`src/rtl/debounce_pkg.sv`:
```
// Shared definitions for the debouncer family.
//
// Contents:
//   db_state_t      - per-channel debounce FSM state encoding
//   DEF_*           - default parameter values shared by debouncer variants
package debounce_pkg;

  // ZERO/ONE are the settled levels.
  // HOLD1/HOLD0 are the blind windows that follow an accepted edge.
  typedef enum logic [1:0] {
    ZERO  = 2'd0,
    HOLD1 = 2'd1,
    ONE   = 2'd2,
    HOLD0 = 2'd3
  } db_state_t;

  localparam int   DEF_N_CH        = 4;
  localparam int   DEF_TICK_CYCLES = 1_000_000;  // 10 ms at 100 MHz
  localparam int   DEF_HOLD_TICKS  = 3;
  localparam int   DEF_SYNC_STAGES = 2;
  localparam logic DEF_IDLE_LEVEL  = 1'b0;

endpackage

```
`src/rtl/tick_gen.sv`:
```
// Shared hold-tick prescaler.
//
// A free-running counter counts 0..TICK_CYCLES-1 and then wraps.
// tick is high for the one cycle in which the count sits at TICK_CYCLES-1.
// After reset is released, the first tick is therefore sampled
// TICK_CYCLES clocks later.
//
// Ports:
//   clk   - system clock
//   reset - asynchronous, active-low reset (clears the count)
//   tick  - one-cycle pulse every TICK_CYCLES clocks
module tick_gen
  import debounce_pkg::*;
#(
  parameter int TICK_CYCLES = DEF_TICK_CYCLES
) (
  input  logic clk,
  input  logic reset,
  output logic tick
);

  localparam int            CW   = (TICK_CYCLES > 1) ? $clog2(TICK_CYCLES) : 1;
  localparam logic [CW-1:0] LAST = CW'(TICK_CYCLES - 1);

  logic [CW-1:0] cnt;

  always_ff @(posedge clk or negedge reset) begin
    if (!reset) begin
      cnt <= '0;
    end else if (cnt == LAST) begin
      cnt <= '0;
    end else begin
      cnt <= cnt + 1'b1;
    end
  end

  assign tick = (cnt == LAST);

endmodule

```
`src/rtl/multi_early_debouncer.sv`:
```
// Multi-channel early-response debouncer.
//
// Each channel synchronises its raw switch input. The first edge of the
// synchronised level is accepted immediately. The channel then goes blind
// for HOLD_TICKS ticks of the shared prescaler. The tick that coincides
// with the accepting edge is not counted, so the blind window lasts
// between (HOLD_TICKS-1)*TICK_CYCLES and HOLD_TICKS*TICK_CYCLES clocks.
//
// Ports:
//   clk   - system clock
//   reset - asynchronous, active-low reset
//   sw    - raw asynchronous switch inputs, one per channel
//   db    - debounced levels (IDLE_LEVEL after reset)
//   rise  - one-cycle pulse on the edge where db[i] goes 0->1
//   fall  - one-cycle pulse on the edge where db[i] goes 1->0
//   busy  - high while channel i is in HOLD1 or HOLD0
//
// Per-channel FSM states are collected in the st array so that
// checkers can bind to them.
module multi_early_debouncer
  import debounce_pkg::*;
#(
  parameter int   N_CH        = DEF_N_CH,
  parameter int   TICK_CYCLES = DEF_TICK_CYCLES,
  parameter int   HOLD_TICKS  = DEF_HOLD_TICKS,
  parameter int   SYNC_STAGES = DEF_SYNC_STAGES,
  parameter logic IDLE_LEVEL  = DEF_IDLE_LEVEL
) (
  input  logic            clk,
  input  logic            reset,
  input  logic [N_CH-1:0] sw,
  output logic [N_CH-1:0] db,
  output logic [N_CH-1:0] rise,
  output logic [N_CH-1:0] fall,
  output logic [N_CH-1:0] busy
);

  localparam int             HCW     = $clog2(HOLD_TICKS + 1);
  localparam logic [HCW-1:0] LAST_HC = HCW'(HOLD_TICKS - 1);
  localparam db_state_t      IDLE_ST = IDLE_LEVEL ? ONE : ZERO;

  logic      tick;
  db_state_t st [N_CH];

  tick_gen #(
    .TICK_CYCLES(TICK_CYCLES)
  ) u_tick_gen (
    .clk  (clk),
    .reset(reset),
    .tick (tick)
  );

  for (genvar i = 0; i < N_CH; i++) begin : g_ch
    logic [SYNC_STAGES-1:0] sync_q;
    logic                   s;
    db_state_t              st_q;
    logic [HCW-1:0]         hc;
    logic                   db_q;
    logic                   busy_q;
    logic                   rise_q;
    logic                   fall_q;

    // The synchroniser resets to the idle level. A switch that is already
    // at the idle level after reset therefore produces no spurious edge.
    always_ff @(posedge clk or negedge reset) begin
      if (!reset) begin
        sync_q <= {SYNC_STAGES{IDLE_LEVEL}};
      end else begin
        sync_q <= {sync_q[SYNC_STAGES-2:0], sw[i]};
      end
    end

    assign s = sync_q[SYNC_STAGES-1];

    // db, busy, rise and fall are registered next to the state. They
    // change on the same edge as the state transition that defines them.
    always_ff @(posedge clk or negedge reset) begin
      if (!reset) begin
        st_q   <= IDLE_ST;
        hc     <= '0;
        db_q   <= IDLE_LEVEL;
        busy_q <= 1'b0;
        rise_q <= 1'b0;
        fall_q <= 1'b0;
      end else begin
        rise_q <= 1'b0;
        fall_q <= 1'b0;
        case (st_q)
          ZERO: begin
            // A tick in this cycle is deliberately not counted toward the hold.
            if (s) begin
              st_q   <= HOLD1;
              hc     <= '0;
              db_q   <= 1'b1;
              busy_q <= 1'b1;
              rise_q <= 1'b1;
            end
          end
          HOLD1: begin
            if (tick) begin
              if (hc == LAST_HC) begin
                st_q   <= ONE;
                busy_q <= 1'b0;
              end else begin
                hc <= hc + 1'b1;
              end
            end
          end
          ONE: begin
            if (!s) begin
              st_q   <= HOLD0;
              hc     <= '0;
              db_q   <= 1'b0;
              busy_q <= 1'b1;
              fall_q <= 1'b1;
            end
          end
          HOLD0: begin
            if (tick) begin
              if (hc == LAST_HC) begin
                st_q   <= ZERO;
                busy_q <= 1'b0;
              end else begin
                hc <= hc + 1'b1;
              end
            end
          end
          default: begin
            st_q   <= IDLE_ST;
            hc     <= '0;
            db_q   <= IDLE_LEVEL;
            busy_q <= 1'b0;
          end
        endcase
      end
    end

    assign st[i]   = st_q;
    assign db[i]   = db_q;
    assign busy[i] = busy_q;
    assign rise[i] = rise_q;
    assign fall[i] = fall_q;
  end

endmodule

```
`config.mk`:
```
export PLATFORM = ihp-sg13g2
export DESIGN_NAME = multi_early_debouncer
export DESIGN_NICKNAME = d
export VERILOG_FILES = /design/src/rtl/debounce_pkg.sv /design/src/rtl/tick_gen.sv /design/src/rtl/multi_early_debouncer.sv
export SDC_FILE = /design/constraint.sdc
export NUM_CORES = 1
export LEC_CHECK = 0
export BUFFER_PORTS_ARGS = -buffer_cell sg13g2_buf_2
export CAP_MARGIN = 20
export CORE_ASPECT_RATIO = 0.5
export CORE_MARGIN = 17
export CORE_UTILIZATION = 60
export CTS_BUF_LIST = sg13g2_buf_4 sg13g2_buf_8 sg13g2_buf_16
export DETAILED_ROUTE_END_ITERATION = 8
export MAX_ROUTING_LAYER = Metal4
export PLACE_DENSITY = 0.83
export SLEW_MARGIN = 20
export SYNTH_ARGS = -nofsm -noshare
export SYNTH_HDL_FRONTEND = slang
export SYNTH_SLANG_ARGS = --single-unit
```
`constraint.sdc`:
```
create_clock -name clk -period 2.7 [get_ports clk]
set_clock_uncertainty 0.2 [all_clocks]
set_input_delay 0.27 -clock clk [delete_from_list [all_inputs] [get_ports clk]]
set_output_delay 0.27 -clock clk [all_outputs]
set_load 0.02 [all_outputs]
```
==> load_flow_metrics.sql, run 1 <==
INSERT INTO impl_metrics (metric_group, metric, value, unit) VALUES
('critical_path', 'worst_path_most_repeated_cell', 'sg13g2_nand4_1', ''),
('clocking', 'cts.sinks', '56', ''),
('finish', 'area.sequential', '2740', 'sq um'),
('clocking', 'clock-root-buffer', 'sg13g2_buf_4', ''),
('global_routing', 'grt_pass1_wl', '11700', 'um'),
('logic_synthesis', 'synth-compound-area-share', '0.0780', ''),
('critical_path', 'cp_slowest_stage_delay', '260', 'ps'),
('sta', 'finalWorstPathRequiredPeriod', '1550', 'ps'),
('clocking', 'cts_made_buffers', '9', ''),
('placed_design', 'detailedPlacementHpwl', '5090', 'um'),
('global_routing', 'globalRoute.busiestLayer', 'Metal2', ''),
('logic_synthesis', 'xor_xnor_fraction_of_synth_area', '0.0707', ''),
('sta', 'tightest_slew', '338', 'ps'),
('power_and_ir_drop', 'power_leakage', '186', 'nW'),
('power_and_ir_drop', 'seqPwrFrac', '0.782', ''),
('clocking', 'cts_htree_levels', '3', ''),
('global_routing', 'use_metal3', '0.0952', ''),
('sta', 'finalSetupViolCount', '0', ''),
('critical_path', 'worst_setup_path_start_kind', 'register', ''),
('job', 'maxCapViolCount', '0', ''),
('logic_synthesis', 'synth_simple_gate_area_share', '0.215', ''),
('logic_synthesis', 'largest_family_of_logic_cells_by_synthesized_area', 'simple AND/OR/NAND/NOR gates', ''),
('finish', 'final_cell_area', '5050', 'sq um'),
('die', 'coreArea', '7550', 'sq um'),
('hold_path', 'worst_hold_path_type', 'reg2reg', ''),
('detailed_routing', 'wl_per_cell', '25.0', 'um'),
('detailed_routing', 'routed-via-count', '1862', ''),
('logic_synthesis', 'yosys-top-cells-area', 'sg13g2_dfrbpq_1, sg13g2_xnor2_1, sg13g2_o21ai_1', ''),
('clocking', 'cts_hold_buf', '6', ''),
('sta', 'grt_setup_unrepaired', 'no', ''),
('die', 'fp.dieArea', '15400', 'sq um'),
('die', 'die_x', '159', 'um'),
('finish', 'diodes', '0', ''),
('power_and_ir_drop', 'p_comb_frac', '0.015', ''),
('global_routing', 'grtUsagemetal4', '0', ''),
('logic_synthesis', 'synth_common_cells', 'sg13g2_dfrbpq_1, sg13g2_buf_1, sg13g2_o21ai_1, sg13g2_xnor2_1', ''),
('finish', 'layout.nets', '287', ''),
('detailed_routing', 'drt_first_iter_violations', '173', ''),
('global_routing', 'grtUsagemetal2', '0.182', ''),
('hold_path', 'hold_start', 'g_ch[1].sync_q[0]$_DFF_PN0_', ''),
('critical_path', 'r2r-start', 'u_tick_gen.cnt[0]$_DFF_PN0_', ''),
('critical_path', 'critPathRequiredTime', '2620', 'ps'),
('logic_synthesis', 'synthesis.nets', '259', ''),
('global_routing', 'global_route.overflow_total', '0', ''),
('die', 'num_tap_cells', '0', ''),
('power_and_ir_drop', 'worst_vdd_ir', '2.45', 'mV'),
('logic_synthesis', 'post-synth-top-count-cell', 'sg13g2_dfrbpq_1', ''),
('sta', 'timing.hold.ws', '5.55', 'ps'),
('sta', 'final_hold_viol_count', '0', ''),
('critical_path', 'slowest_stage', 'sg13g2_nand4_1', ''),
('logic_synthesis', 'synthMuxAreaShare', '0', ''),
('detailed_routing', 'post-route-drc-count', '0', ''),
('power_and_ir_drop', 'power.internal', '1.23', 'mW'),
('detailed_routing', 'viasPerCell', '6.67', ''),
('critical_path', 'type_of_destination_of_the_critical_path', 'register', ''),
('die', 'initial_core_utilization', '0.625', ''),
('power_and_ir_drop', 'fin_total_pwr', '1.41', 'mW'),
('placed_design', 'placed_cell_area', '4820', 'sq um'),
('detailed_routing', 'drt_pre_antenna_iters', '4', ''),
('die', 'design.portCount', '22', ''),
('global_routing', 'grt_util_all_layers', '0.0929', ''),
('finish', 'layout.filler_cells', '337', ''),
('outcome', 'run_status', 'complete, no violations', ''),
('die', 'die_height', '96.7', 'um'),
('clocking', 'tritoncts', 'built', ''),
('global_routing', 'number_of_global_route_vias_before_repair', '1829', ''),
('clocking', 'clkTransAtPathRegs', '50', 'ps'),
('logic_synthesis', 'ys_seq_elements', '56', ''),
('critical_path', 'path_cells', 'nand4_1 -> nor2_1 -> buf_1 -> nand4_1 -> xnor2_1', ''),
('power_and_ir_drop', 'switching_share', '0.126', ''),
('finish', 'multi_input_area', '1720', 'sq um');
cells in the final DEF (no fill, tap or decap):
| cell | n |
|---|---|
| sg13g2_a21o_1 | 1 |
| sg13g2_inv_1 | 14 |
| sg13g2_nand2_1 | 6 |
| sg13g2_nor4_2 | 1 |
| sg13g2_buf_1 | 13 |
| sg13g2_or3_1 | 2 |
| sg13g2_a22oi_1 | 4 |
| sg13g2_dfrbpq_1 | 56 |
| sg13g2_xor2_1 | 8 |
| sg13g2_dlygate4sd3_1 | 6 |
| sg13g2_or4_1 | 5 |
| sg13g2_nand4_1 | 14 |
| sg13g2_nand3_1 | 13 |
| sg13g2_xnor2_1 | 15 |
| sg13g2_nand3b_1 | 5 |
| sg13g2_buf_4 | 9 |
| sg13g2_nor3_2 | 1 |
| sg13g2_nor3_1 | 11 |
| sg13g2_and3_1 | 6 |
| sg13g2_and2_1 | 9 |
| sg13g2_o21ai_1 | 20 |
| sg13g2_nor2b_1 | 7 |
| sg13g2_or2_1 | 1 |
| sg13g2_nor4_1 | 3 |
| sg13g2_a221oi_1 | 4 |
| sg13g2_or4_2 | 1 |
| sg13g2_nor2_1 | 11 |
| sg13g2_and4_1 | 1 |
| sg13g2_buf_2 | 21 |
| sg13g2_nand2b_1 | 3 |
| sg13g2_a21oi_1 | 8 |
power by group through the flow:
stage	Sequential [mW]	Clock, mW	Combinational (mW)
after CTS	1.10	0.291	0.0219
after global placement	1.11	0	0.0158
after global routing	1.10	0.314	0.0238
after detailed placement	1.11	0	0.0166
after floorplan	1.11	0	0.00125
final	1.10	0.285	0.0217
cell families (layout without fill, tap and decap cells):
group	after synthesis	in the layout
and+or+nand+nor	100	100
AOI/OAI and AO/OA	37	37
DFF	56	56
xor gates and xnor gates	23	23
buffers and inverters	37	63
how the worst max path moves through the flow:
stage	start	end	cells past startpoint
finish	u_tick_gen.cnt[0]$_DFF_PN0_	g_ch[2].st_q[1]$_DFFE_PN0P_	5
global placement	u_tick_gen.cnt[6]$_DFF_PN0_	g_ch[3].hc[1]$_DFFE_PN0P_	5
CTS	u_tick_gen.cnt[0]$_DFF_PN0_	g_ch[2].st_q[1]$_DFFE_PN0P_	5
detailed placement	u_tick_gen.cnt[0]$_DFF_PN0_	u_tick_gen.cnt[18]$_DFF_PN0_	5
global route	u_tick_gen.cnt[0]$_DFF_PN0_	u_tick_gen.cnt[17]$_DFF_PN0_	5
floorplan	u_tick_gen.cnt[6]$_DFF_PN0_	g_ch[3].hc[1]$_DFFE_PN0P_	5
sequential cells by signal (all words and copies together) (netlist names):
| name | flops |
|---|---|
| u_tick_gen.cnt | 20 |
| g_ch.hc | 8 |
| g_ch.sync_q | 8 |
| g_ch.st_q | 6 |
| g_ch.db_q | 4 |
| g_ch.fall_q | 4 |
| g_ch.rise_q | 4 |
| g_ch.busy_q | 2 |
layer usage:
layer	up-vias	wire, um
Metal5	-	0
Metal4	0	223
Metal1	977	-
Metal2	830	3920
Metal3	55	2820
through the flow:
step                      utilization  std cells  setup WS, ps
after global routing            0.669        279          1030
after CTS                       0.669        279          1170
after global placement          0.639        264          1260
after floorplan                     -        253          1430
after detailed placement        0.639        264          1180
final                           0.669        279          1150
worst max-delay path: cells and delay by family (launching register included):
family | cells | cell delay (ps)
XOR/XNOR | 1 | 130
buffers and inverters | 1 | 220
flip-flops | 1 | 230
AND/OR/NAND/NOR | 3 | 650
layout make-up:
class                   count  share of cell area
repair buffers             40              0.0758
flip-flops and latches     56               0.543
inverters                  14              0.0151
clock buffers               9              0.0259
multi-input cells         160               0.340
(Power assumes the default switching activity.)
==> run 2, diff against run 1 <==
--- a/config.mk
+++ b/config.mk
@@ -9,11 +9,11 @@
 export CAP_MARGIN = 20
 export CORE_ASPECT_RATIO = 0.5
 export CORE_MARGIN = 17
-export CORE_UTILIZATION = 60
+export CORE_UTILIZATION = 58
 export CTS_BUF_LIST = sg13g2_buf_4 sg13g2_buf_8 sg13g2_buf_16
 export DETAILED_ROUTE_END_ITERATION = 8
 export MAX_ROUTING_LAYER = Metal4
-export PLACE_DENSITY = 0.83
+export PLACE_DENSITY = 0.81
 export SLEW_MARGIN = 20
 export SYNTH_ARGS = -nofsm -noshare
 export SYNTH_HDL_FRONTEND = slang
==> constraint.sdc (replaced) <==
create_clock -name clk -period 1.5 [get_ports clk]
set_clock_uncertainty 0.2 [all_clocks]
set_input_delay 0.15 -clock clk [delete_from_list [all_inputs] [get_ports clk]]
set_output_delay 0.15 -clock clk [all_outputs]
set_load 0.02 [all_outputs]
==> run 2 against run 1 <==
Compared with the run above:
- the run now ends with negative hold slack unresolved
- wire length up 1.8%
- critical path type unchanged
- cell area up 3.5%
- clock power grew 76%
- via count grew 5.5%
- global-route usage up 0.12 points
- clock-buffer cell count unchanged
- sequential share of layout area shrank 1.8 points
- power rose by 79%
- first-iteration DRC count rose by 4.6%
- combinational power increased by 94%
- flip-flop and latch count is the same
- sequential power increased by 80%
- critical endpoint is now u_tick_gen.cnt[18]$_DFF_PN0_
==> load_flow_metrics.sql, run 2 (synthesized netlist as in run 1, its figures left out) <==
INSERT INTO impl_metrics (metric_group, metric, value, unit) VALUES
('sta', 'timing.setup.tns', '0', 'ps'),
('critical_path', 'cp_slowest_stage_delay', '300', 'ps'),
('critical_path', 'critPathRequiredTime', '1410', 'ps'),
('power_and_ir_drop', 'worst_vdd_ir', '3.54', 'mV'),
('sta', 'final_max_slew_viol_count', '0', ''),
('sta', 'slew-limit-headroom', '0.879', ''),
('die', 'initial_core_utilization', '0.613', ''),
('power_and_ir_drop', 'power.density_cell_area', '482', 'nW/um^2'),
('power_and_ir_drop', 'clock_power_share', '0.199', ''),
('global_routing', 'global_route.overflow_total', '0', ''),
('finish', 'drive_above_1_share', '0.145', ''),
('power_and_ir_drop', 'switching_share', '0.122', ''),
('detailed_routing', 'drt_pre_antenna_iters', '4', ''),
('detailed_routing', 'drt.antenna.violating_nets', '0', ''),
('sta', 'grt_setup_unrepaired', 'no', ''),
('sta', 'timing.fmax', '709', 'MHz'),
('clocking', 'cts_made_buffers', '9', ''),
('global_routing', 'number_of_global_route_vias_before_repair', '2015', ''),
('clocking', 'clkTransAtPathRegs', '50', 'ps'),
('critical_path', 'path_cells', 'buf_1 -> nand4_1 -> or4_1 -> or3_1 -> a21oi_1', ''),
('outcome', 'violated_checks', 'negative hold slack', ''),
('hold_path', 'worst_hold_path_type', 'reg2reg', ''),
('global_routing', 'grt_util_all_layers', '0.0941', ''),
('die', 'coreArea', '7690', 'sq um'),
('clocking', 'clk_latency', '230', 'ps'),
('power_and_ir_drop', 'p_comb_frac', '0.017', ''),
('power_and_ir_drop', 'power_leakage', '183', 'nW'),
('clocking', 'cts.path.max_buffers', '2', ''),
('placed_design', 'detailedPlacementHpwl', '5270', 'um'),
('die', 'num_tap_cells', '0', ''),
('placed_design', 'place.gp.congestion', '0.538', ''),
('die', 'rows', '16', ''),
('finish', 'largest_register_ffs', '20', ''),
('clocking', 'cts_htree_levels', '3', ''),
('critical_path', 'slowest_stage', 'sg13g2_nand4_1', ''),
('detailed_routing', 'wl_per_cell', '23.9', 'um'),
('finish', 'stdcell_count', '297', ''),
('finish', 'layout_commonest_cell', 'sg13g2_dfrbpq_1', ''),
('placed_design', 'port_buffers', '21', ''),
('die', 'design.portCount', '22', ''),
('sta', 'finalWorstPathRequiredPeriod', '1410', 'ps'),
('finish', 'area.sequential', '2740', 'sq um'),
('die', 'fp.dieArea', '15800', 'sq um'),
('power_and_ir_drop', 'power.internal', '2.21', 'mW'),
('critical_path', 'worst_setup_path_start_kind', 'register', ''),
('sta', 'final_hold_viol_count', '1', ''),
('sta', 'fin_crit_sh', '0.940', ''),
('detailed_routing', 'routed-via-count', '1964', ''),
('clocking', 'clock-root-buffer', 'sg13g2_buf_4', ''),
('clocking', 'cts.sinks', '56', ''),
('finish', 'layout.filler_cells', '359', ''),
('placed_design', 'dp_worst_setup_slack', '7.82', 'ps'),
('finish', 'diodes', '0', ''),
('finish', 'final_cell_mix', 'sg13g2_dfrbpq_1, sg13g2_buf_2, sg13g2_buf_1', ''),
('finish', 'area_growth', '10.8', '%'),
('detailed_routing', 'drt_first_iter_violations', '181', ''),
('critical_path', 'timing_worst_setup_path_type', 'reg2reg', ''),
('sta', 'fanout_violations', '0', ''),
('sta', 'finalWorstSetupSlack', '89.4', 'ps'),
('finish', 'largest-register', 'u_tick_gen.cnt', ''),
('sta', 'timing.hold.ws', '-1.50', 'ps'),
('global_routing', 'maximum_number_of_pins_on_one_net_before_global_route_repair', '9', ''),
('sta', 'finalSetupViolCount', '0', ''),
('power_and_ir_drop', 'fin_total_pwr', '2.52', 'mW'),
('clocking', 'tritoncts', 'built', ''),
('power_and_ir_drop', 'seqPwrFrac', '0.784', ''),
('finish', 'layout.nets', '305', ''),
('power_and_ir_drop', 'net-switching-power', '307', 'uW'),
('detailed_routing', 'wl', '7090', 'um'),
('sta', 'tightest_slew', '304', 'ps'),
('critical_path', 'worst_ep_arrival_time', '1320', 'ps'),
('critical_path', 'type_of_destination_of_the_critical_path', 'register', ''),
('die', 'die_height', '97.8', 'um'),
('job', 'maxCapViolCount', '0', ''),
('finish', 'multi_input_area', '1730', 'sq um'),
('critical_path', 'timing.critical_path.fanout_max', '4', ''),
('global_routing', 'grt_pass1_wl', '12300', 'um'),
('placed_design', 'placedCellCount', '276', ''),
('outcome', 'run_status', 'complete, but fails checks', ''),
('global_routing', 'grt_antenna_before_repair', '0', ''),
('detailed_routing', 'post-route-drc-count', '0', ''),
('finish', 'layout_top_registers', 'u_tick_gen.cnt: 20 flops, g_ch.hc: 8 flops, g_ch.sync_q: 8 flops', ''),
('detailed_routing', 'viasPerCell', '6.61', ''),
('die', 'die_x', '162', 'um');
-- run 2: stage by stage --
step	utilization	area, sq um
6_report	0.679	5230
5_1_grt	0.679	5230
4_1_cts	0.674	5180
3_5_place_dp	0.641	4930
3_3_place_gp	0.641	4930
2_1_floorplan	-	4720
-- run 2: worst max-delay path: cells and delay by family, from the launching register on --
| family | cells | cell delay, ps |
|---|---|---|
| AOI/OAI and AO/OA | 1 | 70 |
| buffers and inverters | 1 | 110 |
| DFF | 1 | 180 |
| and+or+nand+nor | 3 | 730 |
-- run 2: what timing repair did --
action / in CTS / in global routing
endpoints found under the setup margin: 1 / 11
endpoints found under the hold margin: 9 / 0
hold buffers: 7 / 0
pin swaps: 0 / 3
gates resized for setup: 1 / 2
setup buffers: 0 / 5
-- run 2: worst paths after layout --
kind                            cells past startpoint                           end  slack (ps)                         start
worst max-delay path                                5  u_tick_gen.cnt[18]$_DFF_PN0_          90  u_tick_gen.cnt[11]$_DFF_PN0_
worst min-delay path                                0   g_ch[3].sync_q[1]$_DFF_PN0_          -2   g_ch[3].sync_q[0]$_DFF_PN0_
worst max register to register                      5  u_tick_gen.cnt[18]$_DFF_PN0_          90  u_tick_gen.cnt[11]$_DFF_PN0_
worst min register to register                      0   g_ch[3].sync_q[1]$_DFF_PN0_          -2   g_ch[3].sync_q[0]$_DFF_PN0_
max in group asynchronous                           4     g_ch[1].hc[0]$_DFFE_PN0P_         350                         reset
min in group asynchronous                           2   g_ch[1].sync_q[1]$_DFF_PN0_         330                         reset
-- run 2: area by class of cell --
type,count,share of cell area
flip-flops and latches,56,0.525
multi-input cells,160,0.330
repair buffers,58,0.105
clock buffers,9,0.0250
inverters,14,0.0146
-- run 2: power by group through the flow --
| stage | sequential (mW) | clock, mW | combinational (mW) |
|---|---|---|---|
| finish | 1.98 | 0.502 | 0.0420 |
| global route | 1.97 | 0.572 | 0.0461 |
| CTS | 1.98 | 0.522 | 0.0425 |
| detailed placement | 2.00 | 0 | 0.0316 |
| global placement | 2.00 | 0 | 0.0307 |
| floorplan | 2.00 | 0 | 0.00224 |
-- run 2: metal layers --
layer | wire [um] | part of all wire | GRT usage
Metal2 | 3800 | 0.54 | 0.184
Metal5 | 0 | 0 | -
Metal4 | 487 | 0.069 | 0.000602
Metal3 | 2810 | 0.40 | 0.0965
==> run 3, diff against run 2 <==
==> constraint.sdc (replaced) <==
create_clock -name clk -period 1.5 [get_ports clk]
set_clock_uncertainty 0.2 [all_clocks]
set_input_delay 0.225 -clock clk [delete_from_list [all_inputs] [get_ports clk]]
set_output_delay 0.225 -clock clk [all_outputs]
set_load 0.02 [all_outputs]
==> run 3 against run 2 <==
Compared with the run above:
- the run still ends with negative hold slack unresolved
- via count shrank 3.6%
- combinational power shrank 8.3%
- sequential power is essentially flat
- cell area shrank 0.83%
- wire length shrank 1.7%
- power is essentially flat
- die area is the same
- clock power is essentially flat
- setup slack lost 2.1 ps
- register-to-register slack is essentially flat
- critical path type unchanged
- largest power group unchanged
==> load_flow_metrics.sql, run 3 (synthesized netlist as in run 1, its figures left out) <==
INSERT INTO impl_metrics (metric_group, metric, value, unit) VALUES
('die', 'num_tap_cells', '0', ''),
('sta', 'timing.hold.ws', '-2.20', 'ps'),
('sta', 'tightest_slew', '251', 'ps'),
('critical_path', 'worst_setup_path_start_kind', 'register', ''),
('power_and_ir_drop', 'seqPwrFrac', '0.786', ''),
('sta', 'finalSetupViolCount', '0', ''),
('sta', 'slew-limit-headroom', '0.900', ''),
('clocking', 'cts.path.max_buffers', '2', ''),
('finish', 'layout_top_registers', 'u_tick_gen.cnt: 20 flops, g_ch.hc: 8 flops, g_ch.sync_q: 8 flops', ''),
('die', 'design.portCount', '22', ''),
('sta', 'final_max_slew_viol_count', '0', ''),
('sta', 'fanout_violations', '0', ''),
('critical_path', 'critPathRequiredTime', '1420', 'ps'),
('global_routing', 'grt_pass1_wl', '11700', 'um'),
('detailed_routing', 'drt_first_iter_violations', '104', ''),
('global_routing', 'maximum_number_of_pins_on_one_net_before_global_route_repair', '9', ''),
('global_routing', 'grt_antenna_before_repair', '0', ''),
('detailed_routing', 'viasPerCell', '6.42', ''),
('critical_path', 'timing_worst_setup_path_type', 'reg2reg', ''),
('sta', 'timing.fmax', '708', 'MHz'),
('power_and_ir_drop', 'worst_vdd_ir', '3.97', 'mV'),
('power_and_ir_drop', 'clock_power_share', '0.199', ''),
('finish', 'area_growth', '9.84', '%'),
('power_and_ir_drop', 'fin_total_pwr', '2.52', 'mW'),
('finish', 'diodes', '0', ''),
('global_routing', 'grt_util_all_layers', '0.0907', ''),
('hold_path', 'worst_hold_path_type', 'reg2reg', ''),
('finish', 'largest_register_ffs', '20', ''),
('critical_path', 'cp_slowest_stage_delay', '280', 'ps'),
('clocking', 'clock-root-buffer', 'sg13g2_buf_4', ''),
('finish', 'layout.nets', '303', ''),
('power_and_ir_drop', 'switching_share', '0.122', ''),
('power_and_ir_drop', 'net-switching-power', '308', 'uW'),
('die', 'initial_core_utilization', '0.613', ''),
('clocking', 'cts.sinks', '56', ''),
('sta', 'final_hold_viol_count', '1', ''),
('clocking', 'cts_htree_levels', '3', ''),
('sta', 'fin_crit_sh', '0.942', ''),
('finish', 'largest-register', 'u_tick_gen.cnt', ''),
('critical_path', 'slowest_stage', 'sg13g2_or4_2', ''),
('sta', 'finalWorstPathRequiredPeriod', '1410', 'ps'),
('finish', 'drive_above_1_share', '0.142', ''),
('outcome', 'run_status', 'complete, but fails checks', ''),
('global_routing', 'global_route.overflow_total', '0', ''),
('placed_design', 'port_buffers', '21', ''),
('global_routing', 'number_of_global_route_vias_before_repair', '1899', ''),
('finish', 'layout.filler_cells', '363', ''),
('placed_design', 'place.gp.congestion', '0.533', ''),
('critical_path', 'timing.critical_path.fanout_max', '7', ''),
('detailed_routing', 'post-route-drc-count', '0', ''),
('critical_path', 'type_of_destination_of_the_critical_path', 'register', ''),
('outcome', 'violated_checks', 'negative hold slack', ''),
('power_and_ir_drop', 'power_leakage', '184', 'nW'),
('clocking', 'tritoncts', 'built', ''),
('die', 'die_height', '97.8', 'um'),
('critical_path', 'reg_to_reg_setup_timing_slack', '90', 'ps'),
('die', 'fp.dieArea', '15800', 'sq um'),
('sta', 'grt_setup_unrepaired', 'no', ''),
('detailed_routing', 'routed-via-count', '1894', ''),
('detailed_routing', 'drt_pre_antenna_iters', '4', ''),
('critical_path', 'path_cells', 'or4_2 -> nor3_2 -> nand4_1 -> xnor2_1', ''),
('job', 'maxCapViolCount', '0', ''),
('finish', 'final_cell_mix', 'sg13g2_dfrbpq_1, sg13g2_buf_2, sg13g2_buf_1', ''),
('clocking', 'clkTransAtPathRegs', '50', 'ps'),
('die', 'die_x', '162', 'um'),
('die', 'coreArea', '7690', 'sq um'),
('placed_design', 'detailedPlacementHpwl', '5120', 'um'),
('clocking', 'clk_latency', '230', 'ps'),
('detailed_routing', 'drt.antenna.violating_nets', '0', ''),
('clocking', 'cts_made_buffers', '9', ''),
('power_and_ir_drop', 'power.internal', '2.21', 'mW'),
('sta', 'timing.setup.tns', '0', 'ps'),
('critical_path', 'worst_ep_arrival_time', '1330', 'ps'),
('power_and_ir_drop', 'p_comb_frac', '0.015', ''),
('die', 'rows', '16', ''),
('detailed_routing', 'wl', '6970', 'um'),
('power_and_ir_drop', 'power.density_cell_area', '486', 'nW/um^2'),
('detailed_routing', 'wl_per_cell', '23.6', 'um'),
('finish', 'layout_commonest_cell', 'sg13g2_dfrbpq_1', '');
-- run 3: cell count changes in the layout (fill, tap and decap cells not counted), sizes merged --
cell / before / now
dlygate4sd3: 7 / 5
-- run 3: repair_timing --
| item | 4_1_cts | 5_1_grt |
|---|---|---|
| endpoints found under the setup margin | 0 | 14 |
| gates resized for setup | 0 | 3 |
| setup buffers | 0 | 7 |
| hold endpoints to repair | 5 | 0 |
| hold buffers | 5 | 0 |
-- run 3: metrics by stage --
stage	hold WS [ps]	cell area (sq um)	cells	worst slack, ps	util
after floorplan	-16.4	4720	253	233	-
after global placement	-16.1	4910	274	123	0.638
after detailed placement	-13.7	4910	274	50.5	0.638
after CTS	0.102	5120	288	26.8	0.666
after global routing	3.90	5180	295	4.54	0.674
final	-2.20	5180	295	87.3	0.674
-- run 3: worst paths after layout --
check / startpoint / endpoint / depth (start not counted)
max: u_tick_gen.cnt[6]$_DFF_PN0_ / g_ch[0].st_q[1]$_DFFE_PN0P_ / 4
min: g_ch[0].sync_q[0]$_DFF_PN0_ / g_ch[0].sync_q[1]$_DFF_PN0_ / 0
max reg2reg: u_tick_gen.cnt[6]$_DFF_PN0_ / g_ch[0].st_q[1]$_DFFE_PN0P_ / 4
min reg2reg: g_ch[0].sync_q[0]$_DFF_PN0_ / g_ch[0].sync_q[1]$_DFF_PN0_ / 0
max in group asynchronous: reset / g_ch[1].st_q[0]$_DFFE_PN0P_ / 3
min in group asynchronous: reset / g_ch[1].sync_q[1]$_DFF_PN0_ / 1
-- run 3: routing by layer --
metal	vias up	wire, um	global-route usage
Metal5	-	0	-
Metal4	0	164	0
Metal3	46	2790	0.0914
Metal2	839	4020	0.180
Metal1	1009	-	-
-- run 3: worst max-delay path: cells and delay by family, from the launching register on --
| family | cells | cell delay (ps) |
|---|---|---|
| DFF | 1 | 230 |
| and+or+nand+nor | 3 | 730 |
| xor gates and xnor gates | 1 | 130 |
-- run 3: cell type report --
type	count	area, sq um	area share
flip-flops and latches	56	2750	0.530
inverters	14	76.2	0.0147
multi-input cells	160	1720	0.331
repair buffers	56	515	0.0994
clock buffers	9	131	0.0252
-- run 3: power groups by stage --
stage / logic [mW] / clock network, mW / registers, mW
finish: 0.0385 / 0.501 / 1.98
CTS: 0.0387 / 0.522 / 1.98
global route: 0.0419 / 0.571 / 1.98
detailed placement: 0.0309 / 0 / 2.00
floorplan: 0.00224 / 0 / 2.00
global placement: 0.0299 / 0 / 2.00
